<file path="src/rtl/stack_arbiter.sv">
// Two-client round-robin front end for a single LIFO stack.
// Occupancy is tracked locally so overflow/underflow requests are answered with an error and never reach the stack.
module stack_arbiter #(
   parameter int DW    = 32,
   parameter int DEPTH = 16,
   parameter int CNT_W = 5
) (
   input  logic             CLK,
   input  logic             RST,
   input  logic             A_PUSH_STB,
   input  logic [DW-1:0]    A_PUSH_DAT,
   output logic             A_PUSH_ACK,
   input  logic             A_POP_STB,
   output logic             A_POP_ACK,
   output logic [DW-1:0]    A_POP_DAT,
   output logic             A_ERR,
   input  logic             B_PUSH_STB,
   input  logic [DW-1:0]    B_PUSH_DAT,
   output logic             B_PUSH_ACK,
   input  logic             B_POP_STB,
   output logic             B_POP_ACK,
   output logic [DW-1:0]    B_POP_DAT,
   output logic             B_ERR,
   output logic             PUSH_STB,
   output logic [DW-1:0]    PUSH_DAT,
   input  logic             PUSH_ACK,
   output logic             POP_STB,
   input  logic [DW-1:0]    POP_DAT,
   input  logic             POP_ACK,
   output logic [CNT_W-1:0] COUNT,
   output logic             FULL,
   output logic             EMPTY,
   output logic             BUSY
);
   localparam logic [1:0] IDLE  = 2'd0;
   localparam logic [1:0] ISSUE = 2'd1;
   localparam logic [1:0] RESP  = 2'd2;
   localparam logic [CNT_W-1:0] DEPTH_C = CNT_W'(DEPTH);

   logic [1:0]       state;
   logic             last_b;
   logic             gnt_b;
   logic             op_push;
   logic             a_req, b_req, sel_b, sel_push, sel_err;
   logic [DW-1:0]    sel_dat;
   logic             idle_err, issue_done, resp_fire, resp_b, resp_push;
   logic [DW-1:0]    resp_dat;
   logic [CNT_W-1:0] cnt_nxt;

   // Grant decode: push outranks pop within a client; on conflict the client not served last wins.
   always_comb begin
      a_req      = A_PUSH_STB | A_POP_STB;
      b_req      = B_PUSH_STB | B_POP_STB;
      sel_b      = b_req & (~a_req | ~last_b);
      sel_push   = sel_b ? B_PUSH_STB : A_PUSH_STB;
      sel_dat    = sel_b ? B_PUSH_DAT : A_PUSH_DAT;
      sel_err    = sel_push ? FULL : EMPTY;
      idle_err   = (state == IDLE) & (a_req | b_req) & sel_err;
      issue_done = (state == ISSUE) & (op_push ? PUSH_ACK : POP_ACK);
      resp_fire  = idle_err | issue_done;
      resp_b     = (state == IDLE) ? sel_b : gnt_b;
      resp_push  = (state == IDLE) ? sel_push : op_push;
      resp_dat   = (issue_done & ~op_push) ? POP_DAT : '0;
      cnt_nxt    = op_push ? COUNT + CNT_W'(1) : COUNT - CNT_W'(1);
   end

   always_ff @(posedge CLK) begin
      if (RST) begin
         state      <= IDLE;
         last_b     <= 1'b1;
         gnt_b      <= 1'b0;
         op_push    <= 1'b0;
         A_PUSH_ACK <= 1'b0;
         A_POP_ACK  <= 1'b0;
         A_POP_DAT  <= '0;
         A_ERR      <= 1'b0;
         B_PUSH_ACK <= 1'b0;
         B_POP_ACK  <= 1'b0;
         B_POP_DAT  <= '0;
         B_ERR      <= 1'b0;
         PUSH_STB   <= 1'b0;
         PUSH_DAT   <= '0;
         POP_STB    <= 1'b0;
         COUNT      <= '0;
         FULL       <= 1'b0;
         EMPTY      <= 1'b1;
         BUSY       <= 1'b0;
      end else begin
         // Client responses are single-cycle pulses raised on entry to RESP.
         A_PUSH_ACK <= resp_fire & ~resp_b & resp_push;
         A_POP_ACK  <= resp_fire & ~resp_b & ~resp_push;
         B_PUSH_ACK <= resp_fire & resp_b & resp_push;
         B_POP_ACK  <= resp_fire & resp_b & ~resp_push;
         A_ERR      <= idle_err & ~resp_b;
         B_ERR      <= idle_err & resp_b;
         A_POP_DAT  <= (resp_fire & ~resp_b) ? resp_dat : '0;
         B_POP_DAT  <= (resp_fire & resp_b) ? resp_dat : '0;
         case (state)
            IDLE: begin
               if (a_req | b_req) begin
                  gnt_b   <= sel_b;
                  op_push <= sel_push;
                  BUSY    <= 1'b1;
                  if (a_req & b_req) last_b <= sel_b;
                  if (sel_err) begin
                     state <= RESP;
                  end else begin
                     state    <= ISSUE;
                     PUSH_STB <= sel_push;
                     POP_STB  <= ~sel_push;
                     PUSH_DAT <= sel_push ? sel_dat : '0;
                  end
               end
            end
            ISSUE: begin
               if (issue_done) begin
                  PUSH_STB <= 1'b0;
                  POP_STB  <= 1'b0;
                  COUNT    <= cnt_nxt;
                  FULL     <= (cnt_nxt == DEPTH_C);
                  EMPTY    <= (cnt_nxt == '0);
                  state    <= RESP;
               end
            end
            RESP: begin
               state <= IDLE;
               BUSY  <= 1'b0;
            end
            default: begin
               state <= IDLE;
               BUSY  <= 1'b0;
            end
         endcase
      end
   end
endmodule

</file>
<file path="config.mk">
export PLATFORM = asap7
export DESIGN_NAME = stack_arbiter
export DESIGN_NICKNAME = d
export VERILOG_FILES = /design/src/rtl/stack_arbiter.sv
export SDC_FILE = /design/constraint.sdc
export NUM_CORES = 1
export LEC_CHECK = 0
export ABC_AREA = 1
export BUFFER_PORTS_ARGS = -buffer_cell BUFx2_ASAP7_75t_R
export CORE_ASPECT_RATIO = 0.9
export CORE_UTILIZATION = 25
export CORNER = TC
export CTS_CLUSTER_DIAMETER = 5
export DETAILED_ROUTE_END_ITERATION = 12
export GPL_TIMING_DRIVEN = 1
export PLACE_DENSITY = 0.44
export SLEW_MARGIN = 20
export SYNTH_ARGS = -nofsm -noshare
export SYNTH_HDL_FRONTEND = slang
export SYNTH_SLANG_ARGS = --single-unit
</file>
<file path="constraint.sdc">
# times in ps, capacitances in fF
create_clock -name CLK -period 260 [get_ports CLK]
set_clock_uncertainty 5 [all_clocks]
set_input_delay 39 -clock CLK [delete_from_list [all_inputs] [get_ports CLK]]
set_output_delay 39 -clock CLK [all_outputs]
set_load 2 [all_outputs]
</file>
After elaboration in Yosys (flattened, before gate mapping)
Cells that the tools add are included.
{"block": "totals", "ff_bits": 117, "latchBits": 0, "ramBits": 0, "romBits": 0, "input_bits": 104, "out_inout_bits": 112, "wordCells": 89, "memories": 0}
{"block": "classes", "n_addsub": 2, "mul": 0, "div": 0, "n_lt_le_gt_ge": 0, "n_eq_ne": 5, "shifts": 0, "n_mux": 22, "bitwise": 29, "n_reduce_logical": 12}
{"op": "$mux 32", "n": 3}
{"op": "$and 1x1->1", "n": 14}
{"op": "$mux 1", "n": 11}
{"op": "$not 1->1", "n": 10}
{"op": "$reduce_and 2->1", "n": 4}
{"op": "$mux 2", "n": 3}
{"op": "$pmux 1 s2", "n": 3}
{"op": "$reduce_and 3->1", "n": 2}
{"op": "$add 5x1->5 const B", "n": 1}
{"op": "$eq 5x5->1 const B", "n": 1}
{"op": "$logic_not 5->1", "n": 1}
{"op": "$mux 5", "n": 1}
{"op": "$or 1x1->1", "n": 5}
{"op": "$sub 5x1->5 const B", "n": 1}
{"op": "$ne 2x2->1 const B", "n": 2}
{"op": "$pmux 2 s2", "n": 1}
{"op": "$reduce_and 4->1", "n": 1}
{"op": "$reduce_or 2->1", "n": 2}
{"op": "$eq 2x1->1 const B", "n": 1}
{"op": "$logic_not 2->1", "n": 1}
{"op": "$ne 2x1->1 const B", "n": 1}
{"op": "$reduce_bool 2->1", "n": 1}

Longest topological paths before layout
Gate-level depths: netlist of run 1.
{"block": "logic_depth", "word_depth": 11, "depth_mapped": 9, "ltp_nobuf": 8}

Worst setup path before layout of run 1
No wires, ideal clock.
{"block": "synth_timing", "path_kind": "flip-flop to flip-flop", "startpoint": "register last_b", "endpoint": "register A_POP_DAT[10]", "setup_ps": 20.4, "arrival_time_ps": 267.1, "required_ps": 234.6, "slack_ps": -32.5, "path_stages_with_launch": 9, "path_cell_list": "DFFHQNx1 > AOI21x1 > NOR2x2 > NAND2x2 > OAI21x1 > NOR2x1 > OAI21x1 > BUFx6f > NOR2x1"}
{"block": "synth_between", "elab_chain_cells": 10, "word_cells_on_any_way": 12, "cone_classes": "mux (3); bitwise (8); reduce/logical (1)"}
{"item": "start, declared", "line": "41", "source": "logic last_b;"}
{"item": "start signal, assigned", "line": "104", "source": "if (a_req & b_req) last_b <= sel_b;"}
{"item": "$not 1->1 (*)", "line": "54", "source": "sel_b = b_req & (~a_req | ~last_b);"}
{"item": "$or 1x1->1 (*)", "line": "54"}
{"item": "$and 1x1->1 (*)", "line": "54"}
{"item": "$mux 1", "line": "55", "source": "sel_push = sel_b ? B_PUSH_STB : A_PUSH_STB;"}
{"item": "$mux 1", "line": "57", "source": "sel_err = sel_push ? FULL : EMPTY;"}
{"item": "$and 1x1->1", "line": "58", "source": "idle_err = (state == IDLE) & (a_req | b_req) & sel_err;"}
{"item": "$or 1x1->1", "line": "60", "source": "resp_fire = idle_err | issue_done;"}
{"item": "$and 1x1->1 (*)", "line": "96", "source": "A_POP_DAT <= (resp_fire & ~resp_b) ? resp_dat : '0;"}
{"item": "$not 1->1 (no line) (*)"}
{"item": "$reduce_or 2->1 (no line) (*)"}
{"item": "end signal, assigned", "line": "96"}
{"item": "end, declared", "line": "15", "source": "output logic [DW-1:0] A_POP_DAT,"}
Mark *: on every way between the ends. The rest lies on a longest branch, timed or not.
A chain may end at the register's enable or synchronous reset.

Worst setup path after layout of run 1
{"block": "layout_timing", "startpoint": "register last_b", "endpoint": "register A_POP_DAT[15]"}
The elaborated chain is that of the path after synthesis.

==> results of run 1 <==
## routing by layer
layer / share of wire (%) / up-vias
M7: 0 / -
M6: 0 / 0
M5: 3.6 / 0
M4: 11 / 78
M3: 41 / 310
M2: 44 / 3099
M1: - / 2562
## logic make-up after synthesis
group                      after synthesis  share of synthesized area, %
AOI/OAI and AO/OA                      139                          18.1
xor gates and xnor gates                 5                          1.01
adders and majority gates                1                         0.256
buffers and inverters                  165                          11.2
DFF                                    117                          42.8
and+or+nand+nor                        204                          26.5
## sequential cells by signal, summed over array words and instances (netlist names), 2 cells and up
register	flops
A_POP_DAT	32
B_POP_DAT	32
COUNT	5
PUSH_DAT	32
state	2
## worst max-delay path, delay by kind of cell, from the launching register on
kind | cells | cell delay, ps
compound gates | 3 | 85
buf+inv | 2 | 48
flops | 1 | 63
simple gates | 3 | 60
## worst min-delay path by stage
stage / start / end / slack, ps / cells past startpoint
after detailed placement: POP_STB / POP_STB / 61 / 3
after global placement: POP_STB / POP_STB / 61 / 3
after CTS: POP_DAT[1] / A_POP_DAT[1] / 0.7 / 4
after floorplan: POP_DAT[27] / A_POP_DAT[27] / 46 / 2
final: POP_DAT[0] / A_POP_DAT[0] / 2 / 4
after global routing: POP_DAT[0] / A_POP_DAT[0] / 0.3 / 4
## layout make-up
| class | count | area [sq um] |
|---|---|---|
| Clock buffer | 21 | 4.80 |
| Clock inverter | 11 | 1.65 |
| Fill cell | 1494 | 195 |
| Inverter | 128 | 5.67 |
| Multi-Input combinational cell | 349 | 40.8 |
| Sequential cell | 117 | 34.1 |
| Tap cell | 124 | 3.62 |
| Timing Repair Buffer | 351 | 28.3 |
## cells in the mapped netlist, drive strengths merged
| cell type | number |
|---|---|
| NAND2 | 77 |
| BUF | 37 |
| AO21 | 39 |
| OAI21 | 12 |
| XNOR2 | 1 |
| FA | 1 |
| NOR2 | 78 |
| OA211 | 1 |
| AND2 | 5 |
| AND4 | 1 |
| INV | 128 |
| OR2 | 3 |
| XOR2 | 4 |
| AOI21 | 43 |
| AND3 | 3 |
| DFFHQN | 117 |
| OA21 | 44 |
| NAND3 | 36 |
| NOR3 | 1 |
## what timing repair did
| action | in CTS | in global routing |
|---|---|---|
| endpoints found under the hold margin | 73 | 5 |
| setup buffers | 4 | 5 |
| endpoints found under the setup margin | 103 | 105 |
| pin swaps | 1 | 12 |
| resized for setup | 9 | 21 |
| gates cloned | 1 | 4 |
| hold buffers | 69 | 5 |
## stage by stage
step                      hold slack [ps]  total power [mW]  worst slack, ps
final                                1.72              2.07            -22.8
after global routing                0.310              2.14            -32.4
after CTS                           0.668              2.06            -21.1
after detailed placement             61.3              1.33            -30.5
after global placement               61.2              1.33            -27.1
after floorplan                      45.7              1.17            -32.3
## power by group through the flow
stage               combinational (mW)  clock, mW  sequential (mW)
global placement                 0.674          0            0.656
CTS                              0.708      0.712            0.638
detailed placement               0.673          0            0.656
global route                     0.770      0.730            0.638
finish                           0.729      0.699            0.638
floorplan                        0.521          0            0.653
==> flow_summary.yaml, run 1 <==
logic_synthesis:
  gate_count_of_the_mapped_netlist: 631
  synth_fp_nets: 736
  syn-mean-instance-area_sq_um: 0.126
  cell_type_contributing_the_most_total_cell_area_after_synthesis: "DFFHQNx1_ASAP7_75t_R"
  netlist-cell-type-count: 25
  yosysSeqAreaShare_pct: 42.8
  mappedNetlistArea_sq_um: 79.7
  synth_top_cells_by_area: "DFFHQNx1_ASAP7_75t_R 43%, NAND2x1_ASAP7_75t_R 8.3%, NOR2x1_ASAP7_75t_R 7.6%"
  yosysWarnings: 1
  synth_largest_type_area_fraction_pct: 42.8
  ys_seq_elements: 117
setup_path:
  critical_path.endpoint_type: "flop"
  critical-path-top-cell-by-count: "NOR2x1_ASAP7_75t_R"
  critPathMaxStageDelay_ps: 63
  worstSetupStartpoint: "last_b"
  regToRegSetupSlack_ps: -23
  critical_path.slowest_cell: "DFFHQNx1_ASAP7_75t_R"
  worst_r2r_endpoint: "A_POP_DAT[15]"
  timing.critical_path.cells: "AOI21x1 > NOR2x1 > NOR3x1 > OA21x2 > OAI21x1 > BUFx6f > BUFx12f > NOR2x1"
  timing.rr.start: "last_b"
  cp_data_arrival_time_ps: 347
  worstSetupEndpoint: "A_POP_DAT[15]"
  worst-r2r-cell-count: 8
  crit_required_ps: 324
  critical_path_peak_fanout: 8
  critical_path_class: "flop to flop"
  setup_crit_start_kind: "flop"
power_and_ir_drop:
  seq_power_share_pct: 30.9
  switching_power_mw: 0.704
  vdd_ir_drop_max_mv: 5.85
  p_comb_share_pct: 35.3
  cellInternalPower_mw: 1.36
  swShare_pct: 34.1
  leakagePower_nw: 111
  power.clock.fraction_pct: 33.8
  power_density_nw_per_um2: 17300
global_routing:
  grt_pass1_wl_microns: 3120
  grt_util_m2_pct: 15.2
  globalRouteOverflowTotal: 0
  first_global_vias: 5954
  grt_use_m3_pct: 10.6
  use_m4_pct: 3.39
  grt_max_degree: 34
  grt_util_all_layers_pct: 6.29
  grt.busiest_layer: "M2"
finish:
  most-common-layout-cells: "289 x BUFx2_ASAP7_75t_R, 124 x INVx1_ASAP7_75t_R, 116 x DFFHQNx1_ASAP7_75t_R"
  antenna_cells_inserted: 0
  number_of_standard_cells_in_the_final_layout_excluding_fillers: 1101
  final_nets: 1069
  share_of_cells_above_drive_strength_1_pct: 50.5
  post-route-cell-area_sq_um: 119
  syn_to_final_growth_pct: 49.5
  final_core_util_pct: 38.0
  layout.cells.most_common: "BUFx2_ASAP7_75t_R"
sta:
  timing.final.max_slew_violations: 0
  setup-violations-final: 102
  final_period_minus_worst_setup_slack_ps: 283
  worst_slew_pin_slew_ps: 126
  max_clock_freq_ghz: 3.54
  layout_worst_path_cycle_share_pct: 109
  worst_slew_margin_rel_pct: 60.5
  finalSetupTns_ps: -1778
  hold_violations: 0
  timing.final.ws_setup_ps: -22.8
  setup_repair_after_global_routing_missed_its_margin: "yes"
die:
  boundary_pins: 216
  initial_util_pct: 25.4
  die-area_sq_um: 394
  die_w_microns: 20.8
  die_height_microns: 18.9
  core-area_sq_um: 314
  num_rows: 62
run_status:
  violations: "negative setup slack"
  outcome: "finished, violations left"
drt:
  route.m4.wl_microns: 228
  num_vias: 6049
  routedLengthm2_microns: 910
  antenna_nets_post_route: 0
  route.detailed.wl_per_inst_microns: 1.86
  detail_route.first_pass.iterations: 3
  route.m3.wl_microns: 836
  wirelength_microns: 2050
  vias_per_cell: 5.49
  post-route-drc-count: 0
  drt_iter0_markers: 73
placement:
  dp_hpwl_microns: 1530
  portBuffers: 215
  routabilityCongestion: 0.542
  detailed_place.area_sq_um: 105
  post-place-cells: 983
run:
  maxCapViolCount: 0
clock_network:
  clockRootBuffer: "BUFx4_ASAP7_75t_R"
  cts.reportedPaths.clkPinSlew_ps: 16
  buffers_from_clock_root_to_sink_at_most: 2
  htree_num_levels: 4
  cts_inserted_buffers: 17
  cts_tree: "built"
  cts_sinks: 117
  worst_skew_pair.late_latency_ps: 83
worst_hold_path:
  worst_hold_path_type: "primary input to flop"
No activity file was read; power rests on OpenSTA's default activity.
==> run 2, diff against run 1 <==
--- a/config.mk
+++ b/config.mk
@@ -13,7 +13,6 @@
 export CTS_CLUSTER_DIAMETER = 5
 export DETAILED_ROUTE_END_ITERATION = 12
 export GPL_TIMING_DRIVEN = 1
-export PLACE_DENSITY = 0.44
 export SLEW_MARGIN = 20
 export SYNTH_ARGS = -nofsm -noshare
 export SYNTH_HDL_FRONTEND = slang
==> flow_summary.yaml, run 2 (synthesis gave the netlist of run 1 again) <==
die:
  die_height_microns: 18.9
  die_w_microns: 20.8
  core-area_sq_um: 314
  boundary_pins: 216
  initial_util_pct: 25.4
  die-area_sq_um: 394
  num_rows: 62
drt:
  num_vias: 6164
  routedLengthm2_microns: 849
  route.m4.wl_microns: 291
  vias_per_cell: 5.59
  drt_iter0_markers: 78
  post-route-drc-count: 0
  antenna_nets_post_route: 0
  route.m3.wl_microns: 830
  route.detailed.wl_per_inst_microns: 1.83
  detail_route.first_pass.iterations: 2
  wirelength_microns: 2020
worst_hold_path:
  hp-start: "B_PUSH_DAT[6]"
  min_delay_worst_endpoint: "PUSH_DAT[6]"
  hold_depth: 4
  worst_hold_path_type: "primary input to flop"
setup_path:
  regToRegSetupSlack_ps: -17
  worst_r2r_endpoint: "PUSH_DAT[0]"
  timing.critical_path.cells: "INVx1 > OAI21x1 > AOI21x1 > BUFx3 > OAI21x1 > NAND3x2 > BUFx12f > NAND2x1 > AOI21x1"
  worst-r2r-cell-count: 9
  crit_required_ps: 317
  setup_crit_start_kind: "flop"
  critical_path_class: "flop to flop"
  critical_path.slowest_cell: "DFFHQNx1_ASAP7_75t_R"
  critPathMaxStageDelay_ps: 62
  timing.rr.start: "last_b"
  critical_path_peak_fanout: 14
  cp_data_arrival_time_ps: 334
  critical_path.endpoint_type: "flop"
finish:
  biggestRegsByFlops: "A_POP_DAT x32, B_POP_DAT x32, PUSH_DAT x32"
  most-common-layout-cells: "290 x BUFx2_ASAP7_75t_R, 124 x INVx1_ASAP7_75t_R, 116 x DFFHQNx1_ASAP7_75t_R"
  final_nets: 1071
  post-route-cell-area_sq_um: 121
  syn_to_final_growth_pct: 52.5
  number_of_standard_cells_in_the_final_layout_excluding_fillers: 1103
  layout.cells.most_common: "BUFx2_ASAP7_75t_R"
  share_of_cells_above_drive_strength_1_pct: 52.5
  antenna_cells_inserted: 0
placement:
  routabilityCongestion: 0.546
  place_worst_setup_slack_ps: -31.8
  post-place-cells: 983
  detailed_place.area_sq_um: 105
  portBuffers: 215
  dp_hpwl_microns: 1500
power_and_ir_drop:
  leakagePower_nw: 114
  vdd_ir_drop_max_mv: 5.82
  design_power_total_mw: 2.17
  power_density_nw_per_um2: 17900
sta:
  setup_repair_after_global_routing_missed_its_margin: "yes"
  finalSetupTns_ps: -1135
  timing.final.ws_setup_ps: -17.2
  worst_slew_margin_rel_pct: 37.0
  worst_slew_pin_slew_ps: 202
  timing.final.max_slew_violations: 0
  hold_violations: 0
  setup-violations-final: 100
  max_clock_freq_ghz: 3.61
  layout_worst_path_cycle_share_pct: 107
  final_period_minus_worst_setup_slack_ps: 277
run:
  maxCapViolCount: 0
global_routing:
  use_m4_pct: 4.15
  grt_pass1_wl_microns: 3140
  grt_max_degree: 40
  grt_use_m3_pct: 10.7
  globalRouteOverflowTotal: 0
  grt_util_all_layers_pct: 6.31
  grt_util_m2_pct: 15.0
  first_global_vias: 5919
  grt.busiest_layer: "M2"
clock_network:
  cts.reportedPaths.clkPinSlew_ps: 15
  worst_skew_pair.late_latency_ps: 83
  cts_inserted_buffers: 17
  buffers_from_clock_root_to_sink_at_most: 2
  cts_sinks: 117
  cts_tree: "built"
  htree_num_levels: 4
  clockRootBuffer: "BUFx4_ASAP7_75t_R"
run_status:
  outcome: "finished, violations left"
  violations: "negative setup slack"
[run 2: cell types whose count changed in the layout (fill, tap and decap cells not counted), sizes merged]
cell / delta
BUF: +6
INV: -4
[run 2: layer usage]
metal / up-vias / part of all wire, %
M1: 2562 / -
M2: 3182 / 42
M3: 356 / 41
M4: 64 / 14
M5: 0 / 2.5
M6: 0 / 0
M7: - / 0
[run 2: critical path, delay by kind of cell (launching register included)]
kind	cells	cell delay, ps
AO/OA/AOI/OAI	4	66
AND/OR/NAND/NOR	2	46
flip-flops	1	62
buffers and inverters	3	68
[run 2: worst max-delay path by stage]
stage,end,start,cells after the start
5_1_grt,PUSH_DAT[28],last_b,9
4_1_cts,PUSH_DAT[2],last_b,7
6_report,PUSH_DAT[0],last_b,9
2_1_floorplan,A_POP_DAT[10],last_b,8
3_5_place_dp,PUSH_DAT[23],A_PUSH_STB,9
3_3_place_gp,PUSH_DAT[22],A_PUSH_STB,9
[run 2: what timing repair did]
action | CTS | global route
hold buffers | 72 | 2
gates resized for setup | 28 | 28
setup buffers | 7 | 2
endpoints found under the hold margin | 71 | 2
cloned | 5 | 0
pin swaps | 5 | 7
setup endpoints to repair | 104 | 106
[run 2: through the flow]
step / util (%) / hold slack, ps
final: 38.7 / 3.57
after detailed placement: 33.4 / 61.9
after global routing: 38.7 / 0.0974
after global placement: 33.4 / 61.1
after floorplan: - / 45.7
after CTS: 38.1 / 0.599
[run 2: area by class of cell]
class                   count  area [sq um]
fillers                  1458           192
multi-input cells         349          41.9
well taps                 124          3.62
clock inverters             7          1.12
flip-flops and latches    117          34.1
repair buffers            353          29.1
inverters                 128          5.67
clock buffers              25          5.95
[run 2: power by group]
part           total, mW  internal, mW  switching [mW]  leakage (nW)
logic              0.771         0.346           0.425          78.4
registers          0.637         0.617          0.0193          25.9
clock network      0.761         0.503           0.259          10.0
total               2.17          1.47           0.703           114
==> run 3, diff against run 2 <==
--- a/config.mk
+++ b/config.mk
@@ -5,7 +5,6 @@
 export SDC_FILE = /design/constraint.sdc
 export NUM_CORES = 1
 export LEC_CHECK = 0
-export ABC_AREA = 1
 export BUFFER_PORTS_ARGS = -buffer_cell BUFx2_ASAP7_75t_R
 export CORE_ASPECT_RATIO = 0.9
 export CORE_UTILIZATION = 25
==> flow_summary.yaml, run 3 <==
power_and_ir_drop:
  vdd_ir_drop_max_mv: 5.20
  power_density_nw_per_um2: 16700
  seq_power_share_pct: 36.3
  power.clock.fraction_pct: 35.5
  leakagePower_nw: 101
  cellInternalPower_mw: 1.23
  swShare_pct: 30.0
  switching_power_mw: 0.526
  p_comb_share_pct: 28.2
finish:
  sequential_standard_cell_area_sq_um: 34.1
  antenna_cells_inserted: 0
  most-common-layout-cells: "374 x BUFx2_ASAP7_75t_R, 116 x DFFHQNx1_ASAP7_75t_R, 115 x INVx1_ASAP7_75t_R"
  biggestRegsByFlops: "A_POP_DAT x32, B_POP_DAT x32, PUSH_DAT x32"
  final_nets: 1019
  area_of_combinational_cells_with_multiple_inputs_sq_um: 24.9
  syn_to_final_growth_pct: 57.1
  final_core_util_pct: 39.7
  post-route-cell-area_sq_um: 105
  layout.cells.most_common: "BUFx2_ASAP7_75t_R"
  filler_cell_count: 1223
  share_of_cells_above_drive_strength_1_pct: 55.6
logic_synthesis:
  async_reset_ff_share_pct: 0
  netlist-cell-type-count: 33
  synth_fp_nets: 620
  mappedNetlistArea_sq_um: 66.8
  synth_top_flop_cell: "DFFHQNx1_ASAP7_75t_R"
  synth_top_cells_by_area: "DFFHQNx1_ASAP7_75t_R 51%, AND3x1_ASAP7_75t_R 10%, INVx1_ASAP7_75t_R 7.6%"
  syn-mean-instance-area_sq_um: 0.130
  cell_type_contributing_the_most_total_cell_area_after_synthesis: "DFFHQNx1_ASAP7_75t_R"
  synth_largest_type_area_fraction_pct: 51.1
  synth.most_common_cell: "DFFHQNx1_ASAP7_75t_R"
  yosysSeqAreaShare_pct: 51.1
  yosysWarnings: 1
  ys_seq_elements: 117
  gate_count_of_the_mapped_netlist: 515
  netlist_top_cells_count: "117 x DFFHQNx1_ASAP7_75t_R, 116 x INVx1_ASAP7_75t_R, 77 x AND3x1_ASAP7_75t_R"
sta:
  setup-violations-final: 0
  final_period_minus_worst_setup_slack_ps: 259
  hold_violations: 0
  finalSetupTns_ps: 0
  hold-worst-slack_ps: 3.68
  layout_worst_path_cycle_share_pct: 99.8
  timing.final.ws_setup_ps: 0.519
  timing.final.max_slew_violations: 0
  worst_slew_pin_slew_ps: 62.3
  max_clock_freq_ghz: 3.85
  setup_repair_after_global_routing_missed_its_margin: "yes"
  worst_slew_margin_rel_pct: 80.5
drt:
  vias_per_cell: 5.82
  antenna_nets_post_route: 0
  post-route-drc-count: 0
  drt_iter0_markers: 145
  detail_route.first_pass.iterations: 4
  wirelength_microns: 1850
  route.detailed.wl_per_inst_microns: 1.78
  num_vias: 6057
setup_path:
  worstSetupStartpoint: "op_push"
  worstSetupEndpoint: "COUNT[4]"
  cp_data_arrival_time_ps: 330
  timing.critical_path.cells: "INVx3 > FAx1 > INVx1 > AND4x1 > AO21x1 > XNOR2x2 > OA211x2"
  crit_required_ps: 331
  critical_path.slowest_cell: "DFFHQNx1_ASAP7_75t_R"
  critical_path.endpoint_type: "flop"
  cpLargestDelayFamily: "flip-flops"
  timing.rr.start: "op_push"
  critPathMaxStageDelay_ps: 63
  worst-r2r-cell-count: 7
  critical_path_peak_fanout: 3
  worst_r2r_endpoint: "COUNT[4]"
  setup_crit_start_kind: "flop"
  critical_path_class: "flop to flop"
  cp.depth: 7
  worstPathBufferInverterCount: 2
  regToRegSetupSlack_ps: 0.5
die:
  num_rows: 57
  die_height_microns: 17.5
  core-area_sq_um: 264
  die_w_microns: 19.2
  die-area_sq_um: 337
  boundary_pins: 216
  initial_util_pct: 25.3
clock_network:
  worst_skew_pair.late_latency_ps: 84
  cts.reportedPaths.clkPinSlew_ps: 17
  cts_sinks: 117
  buffers_from_clock_root_to_sink_at_most: 2
  clockRootBuffer: "BUFx4_ASAP7_75t_R"
  cts_inserted_buffers: 17
  htree_num_levels: 4
  cts_tree: "built"
worst_hold_path:
  worst_hold_path_type: "primary input to flop"
  hp-start: "A_PUSH_DAT[5]"
placement:
  portBuffers: 215
  dp_hpwl_microns: 1270
  place_worst_setup_slack_ps: -3.52
  detailed_place.area_sq_um: 86.5
  routabilityCongestion: 0.541
run:
  maxCapViolCount: 0
global_routing:
  grt_util_all_layers_pct: 6.51
  grt_max_degree: 49
  first_global_vias: 5778
  grt_pass1_wl_microns: 2780
  globalRouteOverflowTotal: 0
run_status:
  outcome: "completed"
-- run 3: cell count changes after synthesis, moves of 36 or more --
cell	before	now
AND3x1_ASAP7_75t_R	3	77
AOI21x1_ASAP7_75t_R	43	5
NOR2x1_ASAP7_75t_R	69	7
OA21x2_ASAP7_75t_R	44	4
NAND2x1_ASAP7_75t_R	76	6
NAND3x1_ASAP7_75t_R	36	0
-- run 3: through the flow --
step	std cells	power, mW
finish	1041	1.75
detailed placement	843	1.09
floorplan	515	0.958
CTS	1016	1.74
global route	1041	1.81
global placement	843	1.09
-- run 3: how the worst min path moves through the flow --
stage	to	slack, ps	cells after the start
CTS	A_POP_DAT[25]	0.1	4
detailed placement	A_POP_DAT[6]	54	2
global placement	A_POP_DAT[11]	54	2
global route	PUSH_DAT[12]	0.04	4
finish	PUSH_DAT[5]	4	4
floorplan	A_POP_DAT[0]	36	1
-- run 3: timing repair --
action                                  CTS  global route
setup buffers                             1             4
gates resized for setup                   1            16
pin swaps                                 1             8
cloned                                    0             2
endpoints found under the setup margin    3            67
hold buffers                            140            19
hold endpoints to repair                102            17
-- run 3: power by group through the flow --
stage	Clock [mW]	Combinational [mW]	Sequential (mW)
floorplan	0	0.306	0.652
global placement	0	0.435	0.655
detailed placement	0	0.435	0.655
CTS	0.635	0.472	0.637
global route	0.652	0.519	0.638
finish	0.624	0.494	0.637
-- run 3: tightest hold or removal path: stages --
cell                delay [ps]
BUFx2_ASAP7_75t_R           15
BUFx2_ASAP7_75t_R           17
AO21x1_ASAP7_75t_R          19
AO32x1_ASAP7_75t_R          18
-- run 3: final cells by class --
| type | instances | area share (%) |
|---|---|---|
| clock buffers | 19 | 3.82 |
| clock inverters | 13 | 1.68 |
| inverters | 117 | 4.92 |
| multi-input cells | 247 | 23.7 |
| flip-flops and latches | 117 | 32.5 |
| well taps | 114 | 3.17 |
| repair buffers | 414 | 30.2 |
-- run 3: routing by layer --
metal	vias up	routed length (microns)	GRT usage [%]
M3	429	777	11.7
M7	-	0	0
M2	3076	706	14.0
M6	0	0	0
M1	2469	-	-
M4	83	301	4.58
M5	0	69	2.01
-- run 3: cells by family after synthesis --
| kind of cell | after synthesis | share of synthesized area [%] |
|---|---|---|
| buffers and inverters | 151 | 12.0 |
| and+or+nand+nor | 139 | 18.8 |
| adders and majority gates | 1 | 0.305 |
| DFF | 117 | 51.1 |
| AOI/OAI and AO/OA | 101 | 16.5 |
| xor gates and xnor gates | 6 | 1.44 |
